===== config.mk =====
export PLATFORM = ihp-sg13g2
export DESIGN_NAME = mem_stage_lsu
export DESIGN_NICKNAME = d
export VERILOG_FILES = /design/src/rtl/mem_stage_lsu_pkg.sv /design/src/rtl/mem_stage_lsu_load_align.sv /design/src/rtl/mem_stage_lsu.sv
export SDC_FILE = /design/constraint.sdc
export NUM_CORES = 1
export LEC_CHECK = 0
export BUFFER_PORTS_ARGS = -buffer_cell sg13g2_buf_2
export CAP_MARGIN = 10
export CELL_PAD_IN_SITES_DETAIL_PLACEMENT = 0
export CELL_PAD_IN_SITES_GLOBAL_PLACEMENT = 1
export CORE_ASPECT_RATIO = 0.6
export CORE_MARGIN = 20
export CORE_UTILIZATION = 34
export CTS_CLUSTER_SIZE = 8
export DETAILED_ROUTE_END_ITERATION = 10
export PLACE_DENSITY_LB_ADDON = 0.1
export SETUP_SLACK_MARGIN = 0.4
export SYNTH_ARGS = -nofsm -noshare
export SYNTH_HDL_FRONTEND = slang
export SYNTH_SLANG_ARGS = --single-unit

===== constraint.sdc =====
create_clock -name clk -period 2.4 [get_ports clk]
set_clock_uncertainty 0.2 [all_clocks]
set_input_delay 0.12 -clock clk [delete_from_list [all_inputs] [get_ports clk]]
set_output_delay 0.12 -clock clk [all_outputs]
set_load 0.03 [all_outputs]

===== src/rtl/mem_stage_lsu_pkg.sv =====
`default_nettype none
// ============================================================================
//  Module   : cpu_types (package)
//  Brief    : Shared funct3 encodings, LSU state type and the access legality
//             check used by the MEM-stage load/store unit.
//  Revision : 1.0  initial release
// ============================================================================
package cpu_types;

  // Access size / sign encodings carried in funct3
  localparam logic [2:0] F3_B  = 3'b000;
  localparam logic [2:0] F3_H  = 3'b001;
  localparam logic [2:0] F3_W  = 3'b010;
  localparam logic [2:0] F3_BU = 3'b100;
  localparam logic [2:0] F3_HU = 3'b101;

  typedef enum logic [1:0] {
    IDLE = 2'd0,
    REQ  = 2'd1,
    RESP = 2'd2,
    DONE = 2'd3
  } lsu_state_t;

  // True when an access must be faulted instead of reaching the bus:
  // simultaneous read+write, an unsupported funct3, or a misaligned address.
  function automatic logic lsu_illegal(input logic       rd,
                                       input logic       wr,
                                       input logic [2:0] f3,
                                       input logic [1:0] a);
    logic bad_f3;
    logic misal;
    bad_f3 = 1'b0;
    misal  = 1'b0;
    case (f3)
      F3_B:    ;
      F3_H:    misal  = a[0];
      F3_W:    misal  = |a;
      F3_BU:   bad_f3 = wr;
      F3_HU: begin
        bad_f3 = wr;
        misal  = a[0];
      end
      default: bad_f3 = 1'b1;
    endcase
    return (rd & wr) | bad_f3 | misal;
  endfunction

endpackage
`default_nettype wire


===== src/rtl/mem_stage_lsu_load_align.sv =====
`default_nettype none
// ============================================================================
//  Module   : lsu_load_align
//  Brief    : Selects the addressed byte/halfword lane of a read word and
//             sign- or zero-extends it according to funct3.
//  Revision : 1.0  initial release
// ============================================================================
module lsu_load_align
  import cpu_types::*;
(
  input  logic [31:0] rdata_i,
  input  logic [1:0]  addr_lo_i,
  input  logic [2:0]  funct3_i,
  output logic [31:0] result_o
);

  logic [7:0]  byte_w;
  logic [15:0] half_w;

  // Lane selection followed by extension; unsupported encodings return zero
  always_comb begin
    byte_w = rdata_i[7:0];
    case (addr_lo_i)
      2'd0: byte_w = rdata_i[7:0];
      2'd1: byte_w = rdata_i[15:8];
      2'd2: byte_w = rdata_i[23:16];
      2'd3: byte_w = rdata_i[31:24];
      default: byte_w = rdata_i[7:0];
    endcase
    half_w = addr_lo_i[1] ? rdata_i[31:16] : rdata_i[15:0];

    case (funct3_i)
      F3_B:    result_o = {{24{byte_w[7]}}, byte_w};
      F3_BU:   result_o = {24'h0, byte_w};
      F3_H:    result_o = {{16{half_w[15]}}, half_w};
      F3_HU:   result_o = {16'h0, half_w};
      F3_W:    result_o = rdata_i;
      default: result_o = 32'h0;
    endcase
  end

endmodule
`default_nettype wire


===== src/rtl/mem_stage_lsu.sv =====
`default_nettype none
// ============================================================================
//  Module   : mem_stage_lsu
//  Brief    : MEM-stage load/store unit. Drives a req/gnt/rvalid data bus,
//             stalls the pipeline while an access is in flight, faults
//             misaligned/illegal accesses without bus activity and returns
//             aligned, extended load data.
//  Revision : 1.0  initial release
// ============================================================================
module mem_stage_lsu #(
  parameter int BUS_TIMEOUT = 0
) (
  input  logic        clk,
  input  logic        reset,
  input  logic        mem_read,
  input  logic        mem_write,
  input  logic [2:0]  funct3,
  input  logic [31:0] addr,
  input  logic [31:0] wdata,
  output logic        dbus_req,
  output logic        dbus_we,
  output logic [31:0] dbus_addr,
  output logic [3:0]  dbus_be,
  output logic [31:0] dbus_wdata,
  input  logic        dbus_gnt,
  input  logic        dbus_rvalid,
  input  logic [31:0] dbus_rdata,
  output logic [31:0] mem_rdata,
  output logic        stall,
  output logic        mem_fault
);

  import cpu_types::*;

  lsu_state_t  state_q;
  logic [31:0] rdata_q;
  logic        fault_q;

  logic        access_w;
  logic        illegal_w;
  logic        legal_w;
  logic        timeout_w;
  logic [31:0] align_w;

  assign access_w  = mem_read | mem_write;
  assign illegal_w = access_w & lsu_illegal(mem_read, mem_write, funct3, addr[1:0]);
  assign legal_w   = access_w & ~illegal_w;

  // Inputs are frozen by stall for the whole access, so the request fields
  // can be derived directly from them in every state.
  assign dbus_we   = mem_write;
  assign dbus_addr = {addr[31:2], 2'b00};

  lsu_load_align u_align (
    .rdata_i   (dbus_rdata),
    .addr_lo_i (addr[1:0]),
    .funct3_i  (funct3),
    .result_o  (align_w)
  );

  // Store byte-enables and lane replication; loads always read the full word
  always_comb begin
    dbus_be    = 4'b1111;
    dbus_wdata = wdata;
    if (mem_write) begin
      case (funct3)
        F3_B: begin
          dbus_be    = 4'b0001 << addr[1:0];
          dbus_wdata = {4{wdata[7:0]}};
        end
        F3_H: begin
          dbus_be    = 4'b0011 << addr[1:0];
          dbus_wdata = {2{wdata[15:0]}};
        end
        default: begin
          dbus_be    = 4'b1111;
          dbus_wdata = wdata;
        end
      endcase
    end
  end

  // Bus-wait watchdog: counts cycles spent in REQ/RESP, saturating at the
  // limit so a grant on the last allowed cycle still times out cleanly in RESP.
  generate
    if (BUS_TIMEOUT > 0) begin : g_timeout
      localparam int CNT_W = (BUS_TIMEOUT > 1) ? $clog2(BUS_TIMEOUT) : 1;
      localparam logic [CNT_W-1:0] CNT_MAX = CNT_W'(BUS_TIMEOUT - 1);
      logic [CNT_W-1:0] cnt_q;
      logic             busy_w;

      assign busy_w    = (state_q == REQ) || (state_q == RESP);
      assign timeout_w = busy_w && (cnt_q == CNT_MAX);

      // Advance while waiting on the bus, clear whenever not waiting
      always_ff @(posedge clk) begin
        if (reset || !busy_w) begin
          cnt_q <= '0;
        end else if (cnt_q != CNT_MAX) begin
          cnt_q <= cnt_q + 1'b1;
        end
      end
    end else begin : g_no_timeout
      assign timeout_w = 1'b0;
    end
  endgenerate

  // Access sequencing and capture of the result presented in DONE.
  // A bus completion in the same cycle as the timeout takes priority.
  always_ff @(posedge clk) begin
    if (reset) begin
      state_q <= IDLE;
      rdata_q <= 32'h0;
      fault_q <= 1'b0;
    end else begin
      case (state_q)
        IDLE: begin
          rdata_q <= 32'h0;
          fault_q <= 1'b0;
          if (legal_w) begin
            if (dbus_gnt) state_q <= mem_read ? RESP : DONE;
            else          state_q <= REQ;
          end
        end
        REQ: begin
          if (dbus_gnt) begin
            state_q <= mem_read ? RESP : DONE;
          end else if (timeout_w) begin
            state_q <= DONE;
            fault_q <= 1'b1;
            rdata_q <= 32'h0;
          end
        end
        RESP: begin
          if (dbus_rvalid) begin
            state_q <= DONE;
            rdata_q <= align_w;
          end else if (timeout_w) begin
            state_q <= DONE;
            fault_q <= 1'b1;
            rdata_q <= 32'h0;
          end
        end
        DONE: begin
          state_q <= IDLE;
        end
        default: state_q <= IDLE;
      endcase
    end
  end

  // Handshake and pipeline-facing outputs; reset drops them at once
  always_comb begin
    dbus_req  = 1'b0;
    stall     = 1'b0;
    mem_fault = 1'b0;
    mem_rdata = 32'h0;
    if (!reset) begin
      case (state_q)
        IDLE: begin
          dbus_req  = legal_w;
          stall     = legal_w;
          mem_fault = illegal_w;
        end
        REQ: begin
          dbus_req = 1'b1;
          stall    = 1'b1;
        end
        RESP: begin
          stall = 1'b1;
        end
        DONE: begin
          mem_fault = fault_q;
          mem_rdata = rdata_q;
        end
        default: ;
      endcase
    end
  end

endmodule
`default_nettype wire


==> out/qor.csv, run 1 <==
metric,value,unit
final_area,7100,um2
syn_avg_cell_area,13.7,um2
core,14200,um2
drv_fanout,0,
status,completed,
wl_metal3,6.93,mm
syn2layout_area_growth,41.6,%
yosysMostFrequentCell,nor2b_1,
die_w,197,um
n_antenna_cell,0,
drt-pass1-iter-count,4,
synthFlopType,dfrbpq_1,
io_pins,209,
yosys.area.top_type_share,0.332,
cp-end-kind,flop,
rsz0062_at_grt,no,
place_congestion,0.545,
clock_latency,0.17,ns
clkSlewWorstSetupHoldPaths,0.03,ns
place_area,6250,um2
h-tree-depth,3,
num_vias,3026,
p_leak,481,nW
final_nets,663,
ys_warn_count,1,
fin_cells,562,
dieHeight,134,um
crit_arrival,1.71,ns
die-area,26400,um2
critPathMaxFanout,8,
power_density,214,nW/um2
max_slew.worst_pin.slew,0.539,ns
wl_metal4,248,um
grt_pass1_vias,3207,
finalCritPeriodShare,0.774,
worstSetupPathType,flop to flop,
drc,0,
place_inst,510,
antenna_left,0,
maxSlewViolCount,0,
clock_sinks,34,
syn_inst,366,
synthTopCellsByCount,"nor2b_1, buf_1, nand2_1, dfrbpq_1, a22oi_1",
routed_wl,15.6,mm
start_kind,flop,
synth_area_leader_cell,dfrbpq_1,
slew_headroom,0.785,
synth_area_leaders,"dfrbpq_1, nor2b_1, buf_1, mux2_1, nand2_1",
maxCapViolCount,0,
start_util,0.353,
first_iter_violations,113,
crit_path_max_incr_delay,0.38,ns
vdd_drop_max,2.49,mV
final_core_utilization,0.500,
metal2Wirelength,8.43,mm
grt_pass1_wl,22.9,mm
finalCriticalPeriod,1.86,ns
avgViaCountPerCell,5.38,
grt_antenna_before_repair,0,
crit_chain,"nand3b_1, nor4_2, buf_1, a22oi_1, nand3_1, dlygate4sd3_1",
portBuffers,146,
n_tap_cell,0,
required,2.25,ns
wl_per_cell,27.8,um
synth-seq-cells,34,
fmax,538,MHz
seq_area_frac_synth,0.332,
cts_tree,done,
layout-drive-gt1-share,0.286,
syn_area,5010,um2
setup_viol,0,
rows,24,
dpl.hpwl,12.9,mm
grt_usage,0.0783,
fin_tns_setup,0,ns
cts_max_path_buffers,2,
setup_ws,0.543,ns
synth.distinct_cells,29,
pre_cts_slack,0.664,ns
cpMaxStageDelayCell,dlygate4sd3_1,
grt.overflow.total,0,
grt_max_degree,9,
cts_root_buf,buf_8,
hold_violations,0,
min_path_type,input port to output port,
cts_buffers,9,
through the flow:
stage	hold slack, ns	power [mW]
6_report	0.0400	1.52
5_1_grt	0.0402	1.57
2_1_floorplan	0.0278	0.961
3_3_place_gp	0.0401	1.03
3_5_place_dp	0.0401	1.03
4_1_cts	0.0401	1.52
final timing paths:
check,slack [ns],to,from,cells past startpoint
worst min-delay path,0.04,dbus_addr[28],addr[28],0
worst max register to register,0.54,rdata_q[11],state_q[1],6
worst min register to register,0.17,state_q[1],state_q[1],2
worst max-delay path,0.54,rdata_q[11],state_q[1],6
final cells by class:
class / instances / area (um2)
clock buffer: 9 / 212
clock inverter: 6 / 32.7
fill: 894 / 7100
inverter: 5 / 29.0
multi-input combinational: 256 / 2740
sequential: 34 / 1670
tie: 36 / 261
timing repair buffer: 216 / 2160
layer usage:
layer / GRT usage / vias up / share of wire
Metal1: - / 1590 / -
Metal2: 0.191 / 1375 / 0.54
Metal3: 0.128 / 59 / 0.44
Metal5: 0 / - / 0.00019
Metal4: 0.00243 / 2 / 0.016
flip-flops by register name (all words and copies together) (netlist names):
name and cells:
rdata_q 32, state_q 2
placed cells by master, fill, tap and decap left out, types with 10 or more instances in the layout:
cell type / instances
buf_2: 146
nor2b_1: 72
nand2_1: 45
dlygate4sd3_1: 35
buf_1: 34
dfrbpq_1: 34
tiehi: 34
a22oi_1: 29
mux2_1: 21
nand3_1: 18
a21oi_1: 13
o21ai_1: 12
nor2_1: 10
inv_1: 10
cells by family (layout without fill, tap and decap cells):
family                 count (synthesis)  in the layout  share of synthesized area
buffers and inverters                 74            236                      0.119
muxes                                 28             28                      0.129
DFF                                   34             34                      0.332
other                                  2             36                    0.00290
and+or+nand+nor                      171            171                      0.300
AOI/OAI and AO/OA                     57             57                      0.116
power by group:
part	internal, mW	total [mW]	switching (mW)
registers	0.773	0.775	0.00190
logic	0.132	0.280	0.148
clock network	0.282	0.462	0.179
timing repair:
action	CTS	global route
hold buffers	35	0
setup endpoints to repair	0	3
hold endpoints to repair	33	0
setup buffers	0	2
gates resized for setup	0	1
worst max-delay path: cells and delay by family, from the launching register on:
family                 cells  cell delay, ns
AND/OR/NAND/NOR            3            0.57
AO/OA/AOI/OAI              1            0.12
buffers and inverters      2            0.61
flip-flops                 1            0.23
(Power assumes the default switching activity.)
==> inputs of run 2 (changes only) <==
- CORE_UTILIZATION: 34 -> 29
- clock period: 2.4 -> 1.6 ns (I/O delays scaled with it)
==> run 2 against run 1 <==
  * Final area increased by 22%
  * Via count up 5.8%
  * Clock-buffer cell count did not move
  * Setup slack lost 0.17 ns
  * Utilization rose by 2.2 points
  * Hold slack better by 0.0086 ns
  * First-iteration DRC count is 35% higher
  * Clock power up 50%
  * Sequential power up 50%
  * Sequential share of layout area fell by 4.3 points
  * Non-clock buffer count up 54
  * Flip-flop and latch count did not move
==> out/qor.csv, run 2 (synthesis results as in run 1) <==
metric,value,unit
status,completed,
internal_power,1.85,mW
final_common_cell,buf_2,
finalCriticalPeriod,1.23,ns
setup_viol,0,
wl_metal4,206,um
grt_max_degree,9,
avgViaCountPerCell,5.20,
worstSetupPathType,flop to output port,
dieHeight,142,um
vdd_drop_max,6.55,mV
power.share.switching,0.231,
max_slew.worst_pin.slew,0.265,ns
place_congestion,0.551,
r2r_slack,0.39,ns
hold_start,funct3[1],
clkSlewWorstSetupHoldPaths,0.03,ns
grt_pass1_vias,3557,
die_w,210,um
fillCellCount,969,
grt_antenna_before_repair,0,
clock_sinks,34,
routed_wl,19.0,mm
crit_arrival,0.95,ns
num_vias,3203,
switching_power,557,uW
rows,26,
r2r-start,state_q[0],
h-tree-depth,3,
power,2.41,mW
worstRegToRegCells,6,
required,1.32,ns
rsz0062_at_grt,yes,
cts_tree,done,
start_kind,flop,
final_core_utilization,0.522,
final_cell_mix,"buf_2, dlygate4sd3_1, nor2b_1",
die-area,29700,um2
antenna_left,0,
final_area,8690,um2
syn2layout_area_growth,73.3,%
critPathMaxFanout,4,
drc,0,
portBuffers,146,
grt.overflow.total,0,
cts_root_buf,buf_8,
layout-drive-gt1-share,0.375,
clock_latency,0.17,ns
min_path_type,input port to flop,
n_antenna_cell,0,
largest_reg_flops,32,
hold_violations,0,
reg_top3,"rdata_q (32), state_q (2)",
cts_buffers,9,
combinationalPowerShare,0.228,
finalCritPeriodShare,0.769,
metal2Wirelength,10.0,mm
grt_pass1_wl,26.9,mm
grt_usage,0.0826,
core,16700,um2
cts_max_path_buffers,2,
cp-end-kind,output port,
p_seq_frac,0.483,
drv_fanout,0,
power_density,277,nW/um2
p_leak,581,nW
crit_start,state_q[0],
first_iter_violations,152,
io_pins,209,
start_util,0.301,
drt-pass1-iter-count,4,
place_area,6330,um2
top_register,rdata_q,
fmax,813,MHz
maxSlewViolCount,0,
slew_headroom,0.894,
fin_tns_setup,0,ns
wl_per_cell,30.8,um
maxCapViolCount,0,
n_tap_cell,0,
final_nets,717,
wl_metal3,8.74,mm
power_frac_clock,0.289,
whs_path_depth,3,
dpl.hpwl,13.6,mm
==> run 2: changes by cell type in the layout (fill, tap and decap cells not counted), moves of 4 or more <==
cell	before	now
buf_4	1	10
nor2b_2	0	25
buf_8	9	45
buf_16	0	4
dlygate4sd3_1	35	64
nor3_2	0	4
nor3_1	5	1
nor2b_1	72	47
buf_2	146	129
buf_1	34	27
==> run 2: repair_timing <==
action | in CTS | in global routing
hold endpoints to repair | 64 | 0
setup endpoints to repair | 91 | 89
resized for setup | 46 | 91
hold buffers | 64 | 0
setup buffers | 14 | 7
pin swaps | 5 | 15
==> run 2: final timing paths <==
check | end
hold reg to reg | rdata_q[10]
setup reg to reg | rdata_q[7]
hold / removal | rdata_q[7]
setup / recovery | mem_rdata[27]
==> run 2: through the flow <==
step                      std cells  hold WS (ns)  worst slack, ns
after floorplan                 400       -0.0122            0.361
after global placement          516       -0.0399            0.166
after detailed placement        516       -0.0399            0.133
after CTS                       609        0.0271            0.381
after global routing            616        0.0510            0.296
final                           616        0.0486            0.370
==> run 2: layout make-up <==
| class | count | area [um2] | area share |
|---|---|---|---|
| Sequential cell | 34 | 1670 | 0.192 |
| Clock inverter | 6 | 32.7 | 0.00376 |
| Clock buffer | 9 | 212 | 0.0244 |
| Inverter | 5 | 29.0 | 0.00334 |
| Multi-Input combinational cell | 256 | 2890 | 0.333 |
| Timing Repair Buffer | 270 | 3590 | 0.413 |
| Tie cell | 36 | 261 | 0.0301 |
==> run 2: routing by layer <==
metal / up-vias / track usage / part of all wire
Metal1: 1705 / - / -
Metal2: 1462 / 0.196 / 0.53
Metal5: - / 0 / 0
Metal4: 0 / 0 / 0.011
Metal3: 36 / 0.141 / 0.46
==> run 2: power by group through the flow <==
stage	Clock, mW	Combinational, mW	Sequential (mW)
6_report	0.695	0.550	1.16
5_1_grt	0.737	0.585	1.16
4_1_cts	0.704	0.534	1.16
3_5_place_dp	0	0.377	1.17
3_3_place_gp	0	0.377	1.17
2_1_floorplan	0	0.277	1.17
==> run 2: critical path, cell delays in order, from the launching register on <==
cell and delay [ns]:
dfrbpq_2 0.21, nand2_2 0.16, buf_8 0.15, buf_16 0.08, nor2b_2 0.06, buf_4 0.12
==> inputs of run 3 (changes only) <==
- CORE_UTILIZATION: 29 -> 32
- clock period: 1.6 -> 1.2 ns (I/O delays scaled with it)
==> run 3 against run 2 <==
  * The flow now finishes with violations (hold timing, setup timing)
  * Critical path depth up 2
  * Die area shrank 7.2%
  * Register-to-register slack got worse by 0.43 ns
  * Flip-flop and latch count is the same
  * First-iteration DRC count grew 5.3%
  * Via count is 4.3% higher
  * Clock-buffer cell count is the same
  * Cell count up 2.8%
  * Routed wire length grew 3.8%
  * Critical endpoint is now rdata_q[9]
  * Largest power group unchanged
==> out/qor.csv, run 3 (synthesis results as in run 1) <==
metric,value,unit
grt_pass1_vias,3712,
grt_max_degree,9,
n_antenna_cell,0,
slew_headroom,0.923,
rsz0062_at_grt,yes,
maxSlewViolCount,0,
hold_start,dbus_rdata[28],
critPathMaxFanout,8,
layout-drive-gt1-share,0.452,
cts_root_buf,buf_8,
place_congestion,0.566,
crit_path_max_incr_delay,0.19,ns
crit_chain,"nand3b_1, buf_4, buf_8, nor3_2, nand3_1, buf_8, nand3_1",
final_area,9750,um2
reg_top3,"rdata_q (32), state_q (2)",
io_pins,209,
hold_violations,15,
syn2layout_area_growth,94.6,%
cts_buffers,9,
maxCapViolCount,0,
die-area,27600,um2
first_iter_violations,160,
dpl.hpwl,14.1,mm
failed_checks,"hold timing, setup timing",
cts_tree,done,
final_nets,734,
grt_pass1_wl,28.1,mm
cpMaxStageDelayCell,dfrbpq_2,
start_util,0.343,
clock_sinks,34,
pre_cts_slack,-0.0899,ns
drv_fanout,0,
r2r-start,state_q[1],
fillCellCount,694,
power_density,344,nW/um2
start_kind,flop,
vdd_drop_max,4.75,mV
cts_max_path_buffers,2,
multi_input_area,2990,um2
dieHeight,137,um
final_cell_mix,"buf_2, buf_8, dlygate4sd3_1",
p_leak,427,nW
die_w,202,um
clock_latency,0.17,ns
antenna_left,0,
max_slew.worst_pin.slew,0.192,ns
drt-pass1-iter-count,4,
crit_arrival,1.09,ns
grt_antenna_before_repair,0,
min_path_type,input port to flop,
h-tree-depth,3,
required,1.04,ns
finalCriticalPeriod,1.24,ns
drc,0,
whs,-0.0828,ns
avgViaCountPerCell,5.28,
place_area,6790,um2
crit_start,state_q[1],
portBuffers,146,
rows,24,
largest_reg_flops,32,
worstSetupPathType,flop to flop,
cts_hold_buf,52,
finalCritPeriodShare,1.04,
routed_wl,19.7,mm
final_common_cell,buf_2,
setup_ws,-0.0428,ns
n_tap_cell,0,
clkSlewWorstSetupHoldPaths,0.03,ns
seq_area,1670,um2
fmax,805,MHz
status,"complete, but fails checks",
num_vias,3341,
top_register,rdata_q,
wl_per_cell,31.1,um
cp-end-kind,flop,
core,14600,um2
grt.overflow.total,0,
setup_viol,30,
grt_usage,0.0914,
[run 3: changes by cell type in the layout (fill, tap and decap cells not counted), sizes merged]
cell         change
buf             +29
dlygate4sd3     -12
[run 3: per-layer routing]
layer / part of all wire / track usage / wire, um / up-vias
Metal1: - / - / - / 1746
Metal2: 0.53 / 0.217 / 10400 / 1539
Metal3: 0.45 / 0.153 / 8960 / 56
Metal4: 0.016 / 0.000469 / 321 / 0
Metal5: 0 / 0 / 0 / -
[run 3: path summary, 6_finish.rpt]
kind                               endpoint  slack, ns  depth (start not counted)
worst min-delay path            rdata_q[28]      -0.08                          3
worst min register to register  rdata_q[15]       0.17                          2
worst max-delay path             rdata_q[9]      -0.04                          7
worst max register to register   rdata_q[9]      -0.04                          7
[run 3: timing repair]
item / 4_1_cts / 5_1_grt
resized for setup: 173 / 23
endpoints found under the hold margin: 63 / 15
gates cloned: 0 / 0
setup endpoints to repair: 97 / 97
pin swaps: 25 / 23
setup buffers: 23 / 9
[run 3: critical path, delay by kind of cell, from the launching register on]
kind | cells | cell delay [ns]
AND/OR/NAND/NOR | 4 | 0.41
buffers and inverters | 3 | 0.32
flip-flops | 1 | 0.19
[run 3: power breakdown]
group / total [mW] / switching (mW) / internal, mW
combinational: 0.887 / 0.408 / 0.478
sequential: 1.55 / 0.00369 / 1.55
clock: 0.917 / 0.352 / 0.565
[run 3: layout make-up]
cell class	count	area share
timing repair buffer	287	0.467
multi-input combinational	256	0.306
sequential	34	0.171
tie	36	0.0268
clock buffer	9	0.0218
clock inverter	6	0.00335
inverter	5	0.00335
[run 3: stage by stage]
stage          instances  setup TNS (ns)  total power [mW]  utilization  hold WS, ns
6_report             633          -0.563              3.36        0.667      -0.0828
5_1_grt              633           -2.31              3.46        0.667      -0.0929
4_1_cts              624          -0.412              3.35        0.653      -0.0978
3_5_place_dp         534           -1.87              2.11        0.464      -0.0799
3_3_place_gp         534           -1.10              2.11        0.464      -0.0799
2_1_floorplan        400         -0.0284              1.95            -      -0.0322
